$ cat src/rtl/idma_desc64_pkg.sv
// Shared types for the desc64 frontend: assembled descriptor layout and beat order.
package idma_desc64_pkg;

  localparam int unsigned BeatsPerDesc = 4;
  localparam logic [63:0] EndOfChain   = '1;

  typedef struct packed {
    logic [31:0] flags;
    logic [31:0] length;
    logic [63:0] next;
    logic [63:0] src;
    logic [63:0] dst;
    logic        err;
  } descriptor_t;

  typedef enum logic [$clog2(BeatsPerDesc)-1:0] {
    BeatLen  = 2'd0,
    BeatNext = 2'd1,
    BeatSrc  = 2'd2,
    BeatDst  = 2'd3
  } beat_e;

endpackage

$ cat src/rtl/idma_desc64_reader_assembler.sv
// Collects four 64-bit R beats into one descriptor and presents it on a valid/ready output.
// Optional IDMA_DESC64_READER_ERR_EN: sticky capture of SLVERR/DECERR into desc_o.err.
module idma_desc64_reader_assembler
  import idma_desc64_pkg::*;
(
  input  logic        clk_i,
  input  logic        rst_i,
  input  logic [63:0] r_data_i,
  input  logic [1:0]  r_resp_i,
  input  logic        r_last_i,
  input  logic        r_valid_i,
  output logic        r_ready_o,
  output descriptor_t desc_o,
  output logic        desc_valid_o,
  input  logic        desc_ready_i,
  output logic        complete_o,
  output logic [63:0] next_o
);

  beat_e       beat_cnt_q, beat_cnt_d;
  descriptor_t desc_q, desc_d;
  logic        desc_valid_q, desc_valid_d;
  logic        accept;
  logic        unused_resp;

  // The output slot frees up in the same cycle it is consumed, so beat 0 of the
  // next descriptor can land while the previous one is being taken.
  assign r_ready_o    = !desc_valid_q || desc_ready_i;
  assign accept       = r_valid_i && r_ready_o;
  assign complete_o   = accept && (beat_cnt_q == BeatDst);
  assign next_o       = desc_q.next;
  assign desc_o       = desc_q;
  assign desc_valid_o = desc_valid_q;
  assign unused_resp  = ^r_resp_i;

`ifdef IDMA_DESC64_READER_ERR_EN
  logic err_q, err_d;

  always_ff @(posedge clk_i or posedge rst_i) begin
    if (rst_i) begin
      err_q <= 1'b0;
    end else begin
      err_q <= err_d;
    end
  end
`endif

  always_comb begin
    beat_cnt_d   = beat_cnt_q;
    desc_d       = desc_q;
    desc_valid_d = desc_valid_q && !desc_ready_i;
    if (accept) begin
      unique case (beat_cnt_q)
        BeatLen: begin
          desc_d.length = r_data_i[31:0];
          desc_d.flags  = r_data_i[63:32];
          beat_cnt_d    = BeatNext;
        end
        BeatNext: begin
          desc_d.next = r_data_i;
          beat_cnt_d  = BeatSrc;
        end
        BeatSrc: begin
          desc_d.src = r_data_i;
          beat_cnt_d = BeatDst;
        end
        BeatDst: begin
          desc_d.dst   = r_data_i;
          beat_cnt_d   = BeatLen;
          desc_valid_d = 1'b1;
        end
      endcase
    end
`ifdef IDMA_DESC64_READER_ERR_EN
    err_d = err_q | (accept & r_resp_i[1]);
    if (complete_o) begin
      desc_d.err = err_d;
      err_d      = 1'b0;
    end
`else
    desc_d.err = 1'b0;
`endif
  end

  always_ff @(posedge clk_i or posedge rst_i) begin
    if (rst_i) begin
      beat_cnt_q   <= BeatLen;
      desc_q       <= '0;
      desc_valid_q <= 1'b0;
    end else begin
      beat_cnt_q   <= beat_cnt_d;
      desc_q       <= desc_d;
      desc_valid_q <= desc_valid_d;
    end
  end

  a_last_on_final_beat: assert property (
    @(posedge clk_i) disable iff (rst_i)
    accept |-> (r_last_i == (beat_cnt_q == BeatDst))
  );

endmodule

$ cat src/rtl/idma_desc64_reader.sv
// Desc64 R-channel reader: assembles descriptors and tells the gater how many
// speculative fetches to drop at end of chain. Optional IDMA_DESC64_READER_ERR_EN.
module idma_desc64_reader
  import idma_desc64_pkg::*;
#(
  parameter int unsigned DataWidth    = 64,
  parameter int unsigned MaxSpec      = 4,
  parameter type         flush_t      = logic [$clog2(MaxSpec+1)-1:0],
  parameter type         descriptor_t = idma_desc64_pkg::descriptor_t
) (
  input  logic                 clk_i,
  input  logic                 rst_i,
  input  logic                 fetch_issued_i,
  input  logic [DataWidth-1:0] r_data_i,
  input  logic [1:0]           r_resp_i,
  input  logic                 r_last_i,
  input  logic                 r_valid_i,
  output logic                 r_ready_o,
  output descriptor_t          desc_o,
  output logic                 desc_valid_o,
  input  logic                 desc_ready_i,
  output flush_t               n_to_flush_o,
  output logic                 n_to_flush_valid_o
);

  flush_t      pending_q, pending_d, pending_sum;
  flush_t      n_to_flush_q, n_to_flush_d;
  logic        n_to_flush_valid_q, n_to_flush_valid_d;
  logic        complete;
  logic [63:0] next_ptr;

  idma_desc64_reader_assembler u_asm (
    .clk_i        (clk_i),
    .rst_i        (rst_i),
    .r_data_i     (r_data_i),
    .r_resp_i     (r_resp_i),
    .r_last_i     (r_last_i),
    .r_valid_i    (r_valid_i),
    .r_ready_o    (r_ready_o),
    .desc_o       (desc_o),
    .desc_valid_o (desc_valid_o),
    .desc_ready_i (desc_ready_i),
    .complete_o   (complete),
    .next_o       (next_ptr)
  );

  // At end of chain every fetch still in flight (including one issued this
  // cycle) is reported for flushing; only this cycle's issue stays pending.
  always_comb begin
    pending_sum        = pending_q + flush_t'(fetch_issued_i) - flush_t'(complete);
    pending_d          = pending_sum;
    n_to_flush_d       = n_to_flush_q;
    n_to_flush_valid_d = 1'b0;
    if (complete && (next_ptr == EndOfChain)) begin
      n_to_flush_d       = pending_sum;
      n_to_flush_valid_d = 1'b1;
      pending_d          = flush_t'(fetch_issued_i);
    end
  end

  always_ff @(posedge clk_i or posedge rst_i) begin
    if (rst_i) begin
      pending_q          <= '0;
      n_to_flush_q       <= '0;
      n_to_flush_valid_q <= 1'b0;
    end else begin
      pending_q          <= pending_d;
      n_to_flush_q       <= n_to_flush_d;
      n_to_flush_valid_q <= n_to_flush_valid_d;
    end
  end

  assign n_to_flush_o       = n_to_flush_q;
  assign n_to_flush_valid_o = n_to_flush_valid_q;

endmodule

$ cat config.mk
export PLATFORM = ihp-sg13g2
export DESIGN_NAME = idma_desc64_reader
export DESIGN_NICKNAME = d
export VERILOG_FILES = /design/src/rtl/idma_desc64_pkg.sv /design/src/rtl/idma_desc64_reader_assembler.sv /design/src/rtl/idma_desc64_reader.sv
export SDC_FILE = /design/constraint.sdc
export NUM_CORES = 1
export LEC_CHECK = 0
export BUFFER_PORTS_ARGS = -buffer_cell sg13g2_buf_4
export CAP_MARGIN = 20
export CORE_ASPECT_RATIO = 0.6
export CORE_MARGIN = 20
export CORE_UTILIZATION = 38
export CTS_CLUSTER_DIAMETER = 50
export DETAILED_ROUTE_END_ITERATION = 10
export SYNTH_ARGS = -nofsm -noshare
export SYNTH_HDL_FRONTEND = slang
export SYNTH_HIERARCHICAL = 1
export SYNTH_SLANG_ARGS = --single-unit
$ cat constraint.sdc
create_clock -name clk_i -period 5.9 [get_ports clk_i]
set_input_delay 0.59 -clock clk_i [delete_from_list [all_inputs] [get_ports clk_i]]
set_output_delay 0.59 -clock clk_i [all_outputs]
set_load 0.05 [all_outputs]
==> run metrics, run 1 <==
Clock Skew=4.79 ps; Port Buf Inserts=330; max-fanout violation count=0; Worst Reg2Reg Path Length in Cells=9; DRT iter0 DRCs=between 150 and 200; Crit Path Max Fanout=7; Via-to-Cell Ratio=6.01; largest family of logic cells by synthesized area=multiplexers; Seq cells post-synth=between 200 and 300; Tap Cells=0; routed len/inst=~43 um; Simple-Gate Fraction of Synth Area=0.0336; Post-Syn Nets=just under 800; Crit Path Class=input pin to register; die height=roughly 220 um; TritonRoute pass-1 iters=4; CTS tree=done; root cell of the clock tree=buf_16; net switching power=3100 uW; Fmax achieved=around 420 MHz; Die X=336 um; post-synthesis xor/xnor area fraction=0.00437; Final Slew Violations=0; share of layout cells above drive strength 1=0.369; Power Total=between 9000 and 10000 uW; Routed WL=roughly 46000 um; Data arrival, critical path=approximately 2500 ps; Worst setup SP type=input pin; Unique masters post-synth=29; CTS max path bufs=3; Diodes inserted=0; Cell Count Post-Placement=a little over 1000; DP Wirelength=roughly 38000 um; clock slew at reported path FFs=approximately 20 ps; Comb power frac=0.370; layout net count=about 1100; routed via count=6446; Min-Delay Path Class=register to register; most common cell after layout, fill and taps aside=buf_4; CP top delay family=simple AND/OR/NAND/NOR gates; Int Pwr=between 6000 and 7000 uW; synthesized cell area=19900 um2; Skew-Pair Late Insertion Delay=approximately 260 ps; Lkg Pwr=1.83 uW; syn_area_per_cell=around 29 um2; WHS Path Cells=1; post-route insts no fill=~1100; GPL Wtd Cong=a little under 0.6; multiplexer share of the synthesized area=0.236; post-synth top area cell=dfrbpq_1; H-tree depth=3; max cap viols=0; Initial Util=0.388; total clock sinks=between 200 and 300; min-delay src=u_asm/desc_o[246]; Critical Path RT=a little over 6000 ps; drt drc=0; power share of the clock group=0.195; Period Utilization, post-route=0.400; Post-Synthesis Cells=698; WP buf/inv=3; final worst hold slack=316 ps; total grt overflow=0; I/O pin count=335; wl on Metal2=21800 um; ranking of synthesized cells by area=dfrbpq_1 65%, mux2_1 23%, buf_16 2.5%; endpoints failing setup=0; Max-Slew Margin vs Limit=0.788; Antenna Nets Post-Route=0; Area growth, synth to finish=32.3%; CTS hold repair buffers=0; fill cell count=between 2000 and 3000; CP max stage cell=nand4_1; post-synthesis compound-gate area fraction=0.00145; crit path cell chain=buf_4 > nor2b_2 > inv_4 > nand4_1 > inv_1 > nand4_1 > nor4_1 > nand3_1 > nor4_2 > mux2_1; reg2reg setup slack=3700 ps; GRT Overall Usage=0.0817; Core Box Area=between 50000 and 60000 um2; Sw Share=0.325; Tmin final=around 2400 ps; sequential power share=0.435; Synth Warn #=4; Synth top area share=0.654; Fin Setup TNS=0 ps; vias in the first global route=~7500; most frequent cells in the layout=330 x buf_4, 266 x dfrbpq_1, 253 x mux2_1; worst-margin pin slew=~530 ps; WL Metal4=around 220 um; end point of the worst hold path=u_asm/desc_o[246]; Primary FF master, synth=dfrbpq_1; r2r endpoint=n_to_flush_o[0]; crit path capture type=register; RSZ-0062 raised after global routing=false; row count=46; initial antenna violation count=0; Final Util=0.514; first-pass GRT wire length=roughly 66000 um; Post-CTS Setup Inserts=0; TritonCTS Buffers=45; status=finished, final reports clean; largest net degree at the start of global routing=9; pwr dens=approximately 360 nW/um2; Metal3 routed WL=23900 um; r2r startpoint=u_asm/desc_valid_o; Crit path top cell by count=nand4_1; full die area=roughly 73000 um2; Largest stage delay, worst path=440 ps; worst vdd ir=~10000 uV; post_cts resized=0; Final Hold Viols=0; sequential share of the synthesized area=0.654
==> worst max-delay path by stage <==
stage / from / to / slack [ps] / cells after the start
final: desc_ready_i / n_to_flush_o[0] / 3540 / 10
after global routing: desc_ready_i / n_to_flush_o[1] / 3340 / 10
after CTS: desc_ready_i / n_to_flush_o[0] / 3500 / 10
after detailed placement: desc_ready_i / n_to_flush_o[1] / 3180 / 10
after global placement: desc_ready_i / n_to_flush_o[1] / 3230 / 10
after floorplan: rst_i / u_asm/beat_cnt_q[0] / 730 / 1
==> worst register-to-register path, stage delays in order (launching register included) <==
cell	delay, ps
dfrbpq_1	180
nor2b_2	130
inv_4	40
nand4_1	440
inv_1	330
nand4_1	140
nor4_1	230
nand3_1	130
nor4_2	250
mux2_1	220
==> metrics by stage <==
| stage | instance area [um2] | worst slack, ps |
|---|---|---|
| global route | 26400 | 3340 |
| detailed placement | 24000 | 3180 |
| global placement | 24000 | 3230 |
| CTS | 26400 | 3500 |
| finish | 26400 | 3540 |
| floorplan | 19900 | 727 |
==> power by group through the flow <==
| stage | registers (uW) | logic, uW | clock network, uW |
|---|---|---|---|
| after floorplan | 5420 | 1030 | 0 |
| after global placement | 4170 | 3570 | 0 |
| after detailed placement | 4170 | 3590 | 0 |
| after CTS | 4170 | 3580 | 1880 |
| after global routing | 4250 | 3700 | 1950 |
| final | 4150 | 3530 | 1870 |
==> kinds of logic after synthesis <==
| family | Yosys count |
|---|---|
| compound gates | 3 |
| xor+xnor | 6 |
| buf+inv | 101 |
| flops | 266 |
| mux | 259 |
| other cells | 1 |
| simple gates | 62 |
==> cell type report <==
type | count | area, um2 | share of cell area
Clock buffer | 55 | 2390 | 0.0905
Clock inverter | 2 | 10.9 | 0.000413
Inverter | 7 | 43.5 | 0.00165
Multi-Input combinational cell | 330 | 5500 | 0.208
Sequential cell | 266 | 13000 | 0.494
Tie cell | 1 | 7.26 | 0.000275
Timing Repair Buffer | 412 | 5390 | 0.204
==> per-layer routing <==
layer / vias up / GRT usage / part of all wire
Metal2: 3010 / 0.173 / 0.47
Metal5: - / 0 / 0
Metal3: 43 / 0.155 / 0.52
Metal4: 0 / 0 / 0.0049
Metal1: 3393 / - / -
==> cell usage after synthesis, types with 2 or more instances <==
cell      count
buf_1        65
buf_16       11
buf_4         3
buf_8        14
dfrbpq_1    266
inv_1         6
mux2_1      253
mux2_2        6
nand2_1       4
nand3_1       4
nand4_1      33
nor2_1        3
nor2b_1       3
nor3_1        2
nor4_1        5
nor4_2        2
o21ai_1       2
xnor2_1       3
xor2_1        3
==> state kept, by name, summed over array words and instances, names as in the netlist <==
signal and count:
u_asm/desc_valid_o 1, pending_q 3, u_asm/desc_o 192, u_asm/next_o 64
n_to_flush_valid_o 1, n_to_flush_o 3, u_asm/beat_cnt_q 2
Note: power is estimated with default switching activity, not from simulation.
==> run 2: changes to the inputs <==
Settings changed: ABC_AREA set to 1.
Clock period 5.9 ns to 2.2 ns, I/O delays scaled along.
==> run 2 against run 1 <==
Against the previous run:
- clock power grew to 2.7 times the previous value
- synthesized cell count up 69%
- register-to-register slack worse by 3000 ps
- clock skew increased by 1.5 ps
- worst setup slack worse by 2800 ps
- critical endpoint is now u_asm/next_o[18]
- highest routed layer is now Metal5
==> run metrics, run 2 <==
GPL Wtd Cong=0.566 (was 0.590); Lkg Pwr=1.88 uW (was 1.83 uW); full die area=76400 um2 (was 73000 um2); Initial Util=0.391 (was 0.388); Unique masters post-synth=27 (was 29); max cap viols=0 (unchanged); status=finished, final reports clean (unchanged); Tmin final=roughly 1500 ps; WP buf/inv=4 (was 3); TritonRoute pass-1 iters=5 (was 4); RSZ-0062 raised after global routing=false (unchanged); WL Metal4=351 um (was 223 um); Period Utilization, post-route=0.671; GRT Overall Usage=0.0871 (was 0.0817); Finished Cell Area=27700 um2 (was 26400 um2); Diodes inserted=0 (unchanged); post-synth top area cell=dfrbpq_1 (unchanged); routed len/inst=32.3 um (was 42.9 um); Metal3 routed WL=25300 um (was 23900 um); row count=47 (was 46); Min-Delay Path Class=input pin to register (was register to register); Seq cells post-synth=266 (unchanged); endpoints failing setup=0 (unchanged); CP top delay family=buffers and inverters (was simple AND/OR/NAND/NOR gates); Die X=344 um (was 336 um); Via-to-Cell Ratio=5.75 (was 6.01); Crit Path Class=register to register (was input pin to register); Critical Path RT=2350 ps (was 6040 ps); Max-Slew Margin vs Limit=0.901 (was 0.788); Tap Cells=0 (unchanged); wl on Metal2=25900 um (was 21800 um); Largest register FFs=192 (unchanged); Largest stage delay, worst path=220 ps (was 440 ps); layout net count=1653 (was 1135); vias in the first global route=9995 (was 7453); Post-Synthesis Cells=1182 (was 698); first-pass GRT wire length=76300 um (was 65900 um); Skew-Pair Late Insertion Delay=260 ps (about the same); drt drc=0 (unchanged); routed via count=9167 (was 6446); Area growth, synth to finish=31.4% (was 32.3%); syn_area_per_cell=17.8 um2 (was 28.6 um2); ranking of synthesized cells by area=dfrbpq_1 62%, nand2_1 13%, o21ai_1 8.3% (was dfrbpq_1 65%, mux2_1 23%, buf_16 2.5%); DRT iter0 DRCs=353 (was 190); share of layout cells above drive strength 1=0.260 (was 0.369); I/O pin count=335 (unchanged); Synth top area share=0.619 (was 0.654); Primary FF master, synth=dfrbpq_1 (unchanged); pwr dens=875 nW/um2 (was 362 nW/um2); Data arrival, critical path=1620 ps (was 2500 ps); worst-margin pin slew=249 ps (was 533 ps); crit path capture type=register (unchanged); CTS hold repair buffers=0 (unchanged); most frequent cells in the layout=378 x nand2_1, 330 x buf_4, 266 x dfrbpq_1 (was 330 x buf_4, 266 x dfrbpq_1, 253 x mux2_1); Post-CTS Setup Inserts=0 (unchanged); Routed WL=51600 um (was 46000 um); sequential share of the synthesized area=0.619 (was 0.654); CP max stage cell=buf_1 (was nand4_1); Final Slew Violations=0 (unchanged); DP Wirelength=42200 um (was 37800 um); Post-Syn Nets=1254 (was 770); post_cts resized=0 (unchanged); cell with the most instances after synthesis=nand2_1 (was dfrbpq_1); top post-synthesis cells by count=378 x nand2_1, 266 x dfrbpq_1, 192 x o21ai_1, 77 x nand4_1, 73 x buf_1 (was 266 x dfrbpq_1, 253 x mux2_1, 65 x buf_1, 33 x nand4_1, 14 x buf_8); Core Box Area=53900 um2 (was 51300 um2); CTS tree=done (unchanged); CTS max path bufs=3 (unchanged); H-tree depth=3 (unchanged); Port Buf Inserts=330 (unchanged); fill cell count=2958 (was 2628); Synth Warn #=4 (unchanged); Fin Setup TNS=0 ps (unchanged); die height=222 um (was 217 um); Crit Path Max Fanout=8 (was 7); initial antenna violation count=0 (unchanged); most common cell after layout, fill and taps aside=nand2_1 (was buf_4); Power Total=24200 uW (was 9550 uW); Worst setup SP type=register (was input pin); largest net degree at the start of global routing=9 (unchanged); total clock sinks=266 (unchanged); Antenna Nets Post-Route=0 (unchanged); root cell of the clock tree=buf_16 (unchanged); Clock Skew=6.34 ps (was 4.79 ps); worst vdd ir=29800 uV (was 10300 uV); crit path cell chain=a21oi_2 > buf_1 > buf_1 > buf_1 > buf_1 > nand4_1 > nand2_1 (was buf_4 > nor2b_2 > inv_4 > nand4_1 > inv_1 > nand4_1 > nor4_1 > nand3_1 > nor4_2 > mux2_1); synthesized cell area=21000 um2 (was 19900 um2); clock slew at reported path FFs=30 ps (was 20 ps); Final Hold Viols=0 (unchanged); Crit path top cell by count=buf_1 (was nand4_1); Fmax achieved=around 680 MHz; total grt overflow=0 (unchanged); post-placement cell area=25300 um2 (was 24000 um2); TritonCTS Buffers=46 (was 45); max-fanout violation count=0 (unchanged)
## run 2: worst paths after layout
| check | depth (start not counted) | slack [ps] | from | to |
|---|---|---|---|---|
| setup / recovery | 7 | 720 | u_asm/desc_valid_o | u_asm/next_o[18] |
| hold reg to reg | 2 | 290 | u_asm/desc_o[206] | u_asm/desc_o[206] |
| setup reg to reg | 7 | 720 | u_asm/desc_valid_o | u_asm/next_o[18] |
| min in group asynchronous | 3 | 310 | rst_i | u_asm/desc_o[91] |
| hold / removal | 3 | 130 | r_data_i[54] | u_asm/next_o[54] |
| max in group asynchronous | 5 | 1280 | rst_i | u_asm/desc_o[9] |
## run 2: stage by stage
stage                util  hold WS, ps  instances  setup WS [ps]
floorplan               -          294       1182            635
global placement    0.469          280       1533            638
detailed placement  0.469          284       1533            614
CTS                 0.513         85.4       1594            708
global route        0.513         94.2       1594            586
finish              0.513          129       1594            724
## run 2: per-layer routing
| layer | GRT usage | share of wire | vias to the layer above |
|---|---|---|---|
| Metal5 | 0 | 0.00041 | - |
| Metal4 | 0.000566 | 0.0068 | 2 |
| Metal3 | 0.155 | 0.49 | 58 |
| Metal2 | 0.196 | 0.50 | 4306 |
| Metal1 | - | - | 4801 |
## run 2: cells by family after synthesis
logic type             synth area share
other                          0.000345
AND/OR/NAND/NOR                   0.191
XOR/XNOR                        0.00276
AO/OA/AOI/OAI                    0.0834
buffers and inverters             0.103
flip-flops                        0.619
## run 2: worst register-to-register path, delay by kind of cell, from the launching register on
kind / cells / stage delay, ps
AO/OA/AOI/OAI: 1 / 170
buffers and inverters: 4 / 800
flip-flops: 1 / 190
AND/OR/NAND/NOR: 2 / 200
## run 2: report_power, final
group | switching (uW) | internal, uW | total, uW
sequential | 1000 | 9550 | 10600
combinational | 5720 | 2910 | 8630
clock | 1590 | 3420 | 5010
total | 8310 | 15900 | 24200
## run 2: area by class of cell
cell class / instances / area, um2 / area share
Multi-Input combinational cell: 702 / 5840 / 0.211
Clock buffer: 53 / 2340 / 0.0846
Tie cell: 1 / 7.26 / 0.000262
Clock inverter: 8 / 58.1 / 0.00210
Inverter: 74 / 412 / 0.0149
Timing Repair Buffer: 490 / 5970 / 0.216
Sequential cell: 266 / 13000 / 0.471
==> run 3: changes to the inputs <==
Settings changed: ABC_AREA 1 to 0.
Clock period 2.2 ns to 1.3 ns, I/O delays scaled along.
==> run 3 against run 2 <==
Against the previous run:
- the flow now finishes with violations (negative setup slack)
- critical path depth up 4
- worst setup slack worse by 930 ps
- first-iteration DRC count down 45%
- critical endpoint is now pending_q[0]
- largest cell class unchanged
- highest routed layer is now Metal4
==> run metrics, run 3 (synthesized netlist as in run 1, its figures left out) <==
total clock sinks=266 (unchanged); wl on Metal2=23100 um (was 25900 um); GPL Wtd Cong=0.590 (was 0.566); Lkg Pwr=1.76 uW (was 1.88 uW); post-placement cell area=25100 um2 (was 25300 um2); drt drc=0 (unchanged); clock slew at reported path FFs=20 ps (was 30 ps); reg2reg setup slack=-200 ps (was 720 ps); Clock Skew=7.36 ps (was 6.34 ps); WL Metal4=113 um (was 351 um); Skew-Pair Late Insertion Delay=260 ps (about the same); I/O pin count=335 (unchanged); Min-Delay Path Class=input pin to register (unchanged); die height=217 um (was 222 um); status=complete, but fails checks (was finished, final reports clean); Routed WL=48200 um (was 51600 um); share of layout cells above drive strength 1=0.391 (was 0.260); Final Slew Violations=0 (unchanged); routed via count=6839 (was 9167); most common cell after layout, fill and taps aside=buf_4 (was nand2_1); H-tree depth=3 (unchanged); Tap Cells=0 (unchanged); DP Worst Slack=-324 ps (was 614 ps); end point of the worst hold path=u_asm/desc_o[35] (was u_asm/next_o[54]); Via-to-Cell Ratio=5.83 (was 5.75); Fmax achieved=666 MHz (was 678 MHz); CTS max path bufs=3 (unchanged); Period Utilization, post-route=1.16 (was 0.671); Final WS setup=-202 ps (was 724 ps); largest net degree at the start of global routing=9 (unchanged); max-fanout violation count=0 (unchanged); endpoints failing setup=7 (was 0); worst vdd ir=15400 uV (was 29800 uV); total grt overflow=0 (unchanged); Max-Slew Margin vs Limit=0.904 (was 0.901); most frequent cells in the layout=341 x buf_4, 265 x dfrbpq_1, 253 x mux2_1 (was 378 x nand2_1, 330 x buf_4, 266 x dfrbpq_1); DRT iter0 DRCs=194 (was 353); Die X=336 um (was 344 um); Area growth, synth to finish=38.5% (was 31.4%); Metal3 routed WL=24900 um (was 25300 um); initial antenna violation count=0 (unchanged); row count=46 (was 47); Data arrival, critical path=1640 ps (was 1620 ps); Worst Reg2Reg Path Length in Cells=11 (was 7); routed len/inst=41.0 um (was 32.3 um); Crit Path Max Fanout=6 (was 8); Core Box Area=51300 um2 (was 53900 um2); full die area=73000 um2 (was 76400 um2); RSZ-0062 raised after global routing=true (was false); r2r startpoint=u_asm/desc_valid_o (unchanged); TritonRoute pass-1 iters=4 (was 5); Cell Count Post-Placement=1107 (was 1533); root cell of the clock tree=buf_16 (unchanged); Tmin final=1500 ps (was 1480 ps); Diodes inserted=0 (unchanged); Worst setup SP type=register (unchanged); worst-margin pin slew=241 ps (was 249 ps); TritonCTS Buffers=46 (unchanged); CTS tree=done (unchanged); WHS Path Cells=2 (was 3); r2r endpoint=pending_q[0] (was u_asm/next_o[18]); Final Hold Viols=0 (unchanged); DP Wirelength=40100 um (was 42200 um); vias in the first global route=8077 (was 9995); post-route insts no fill=1174 (was 1594); layout net count=1233 (was 1653); GRT Overall Usage=0.0855 (was 0.0871); crit path capture type=register (unchanged); max cap viols=0 (unchanged); Antenna Nets Post-Route=0 (unchanged); Critical Path RT=1440 ps (was 2350 ps); first-pass GRT wire length=69100 um (was 76300 um); failing checks=negative setup slack; min-delay src=r_data_i[34] (was r_data_i[54]); Initial Util=0.388 (was 0.391); Finished Cell Area=27600 um2 (was 27700 um2); Largest register FFs=192 (unchanged); pwr dens=1600 nW/um2 (was 875 nW/um2); Crit Path Class=register to register (unchanged); Port Buf Inserts=330 (unchanged)
-- run 3: routing by layer --
layer   GRT usage  up-vias  share of wire
Metal3      0.162       24           0.52
Metal1          -     3598              -
Metal4          0        0         0.0023
Metal2      0.182     3217           0.48
Metal5          0        -              0
-- run 3: layout make-up --
type,count,area [um2]
Clock buffer,52,2320
Fill cell,2612,23700
Tie cell,1,7.26
Clock inverter,9,65.3
Timing Repair Buffer,509,6590
Multi-Input combinational cell,330,5520
Inverter,7,68.9
Sequential cell,266,13000
-- run 3: where the power goes --
part / internal (uW) / switching, uW
combinational: 7350 / 10000
clock: 5740 / 2640
sequential: 16700 / 1730
total: 29800 / 14400
-- run 3: critical path: stages, from the launching register on --
cell and delay, ps:
dfrbpq_2 180, nor2b_2 90, inv_4 30, nand4_1 150, buf_8 140, inv_8 20, buf_2 90, nand4_1 120
nor4_2 110, nand4_1 190, o21ai_1 140, xnor2_1 110
-- run 3: repair_timing --
action / 4_1_cts / 5_1_grt
resized for setup: 10 / 13
setup buffers: 3 / 3
hold endpoints to repair: 1 / 0
pin swaps: 3 / 4
hold buffers: 1 / 0
setup endpoints to repair: 37 / 57
-- run 3: how the worst max path moves through the flow --
stage	end	cells past startpoint	startpoint	slack, ps
final	pending_q[0]	11	u_asm/desc_valid_o	-200
after global routing	n_to_flush_o[2]	11	u_asm/desc_valid_o	-340
after CTS	n_to_flush_o[1]	11	u_asm/desc_valid_o	-250
after detailed placement	n_to_flush_o[1]	11	u_asm/desc_valid_o	-320
after global placement	n_to_flush_o[0]	11	u_asm/desc_valid_o	-310
after floorplan	n_to_flush_o[0]	12	u_asm/desc_valid_o	-450
-- run 3: stage by stage --
step | hold slack, ps | util | setup TNS (ps) | power [uW]
finish | 73.1 | 0.538 | -1110 | 44100
global route | 34.5 | 0.538 | -2170 | 45700
CTS | 9.54 | 0.536 | -1370 | 44500
detailed placement | 303 | 0.488 | -3860 | 36000
global placement | 300 | 0.488 | -3440 | 35900
floorplan | 214 | - | -2270 | 29100
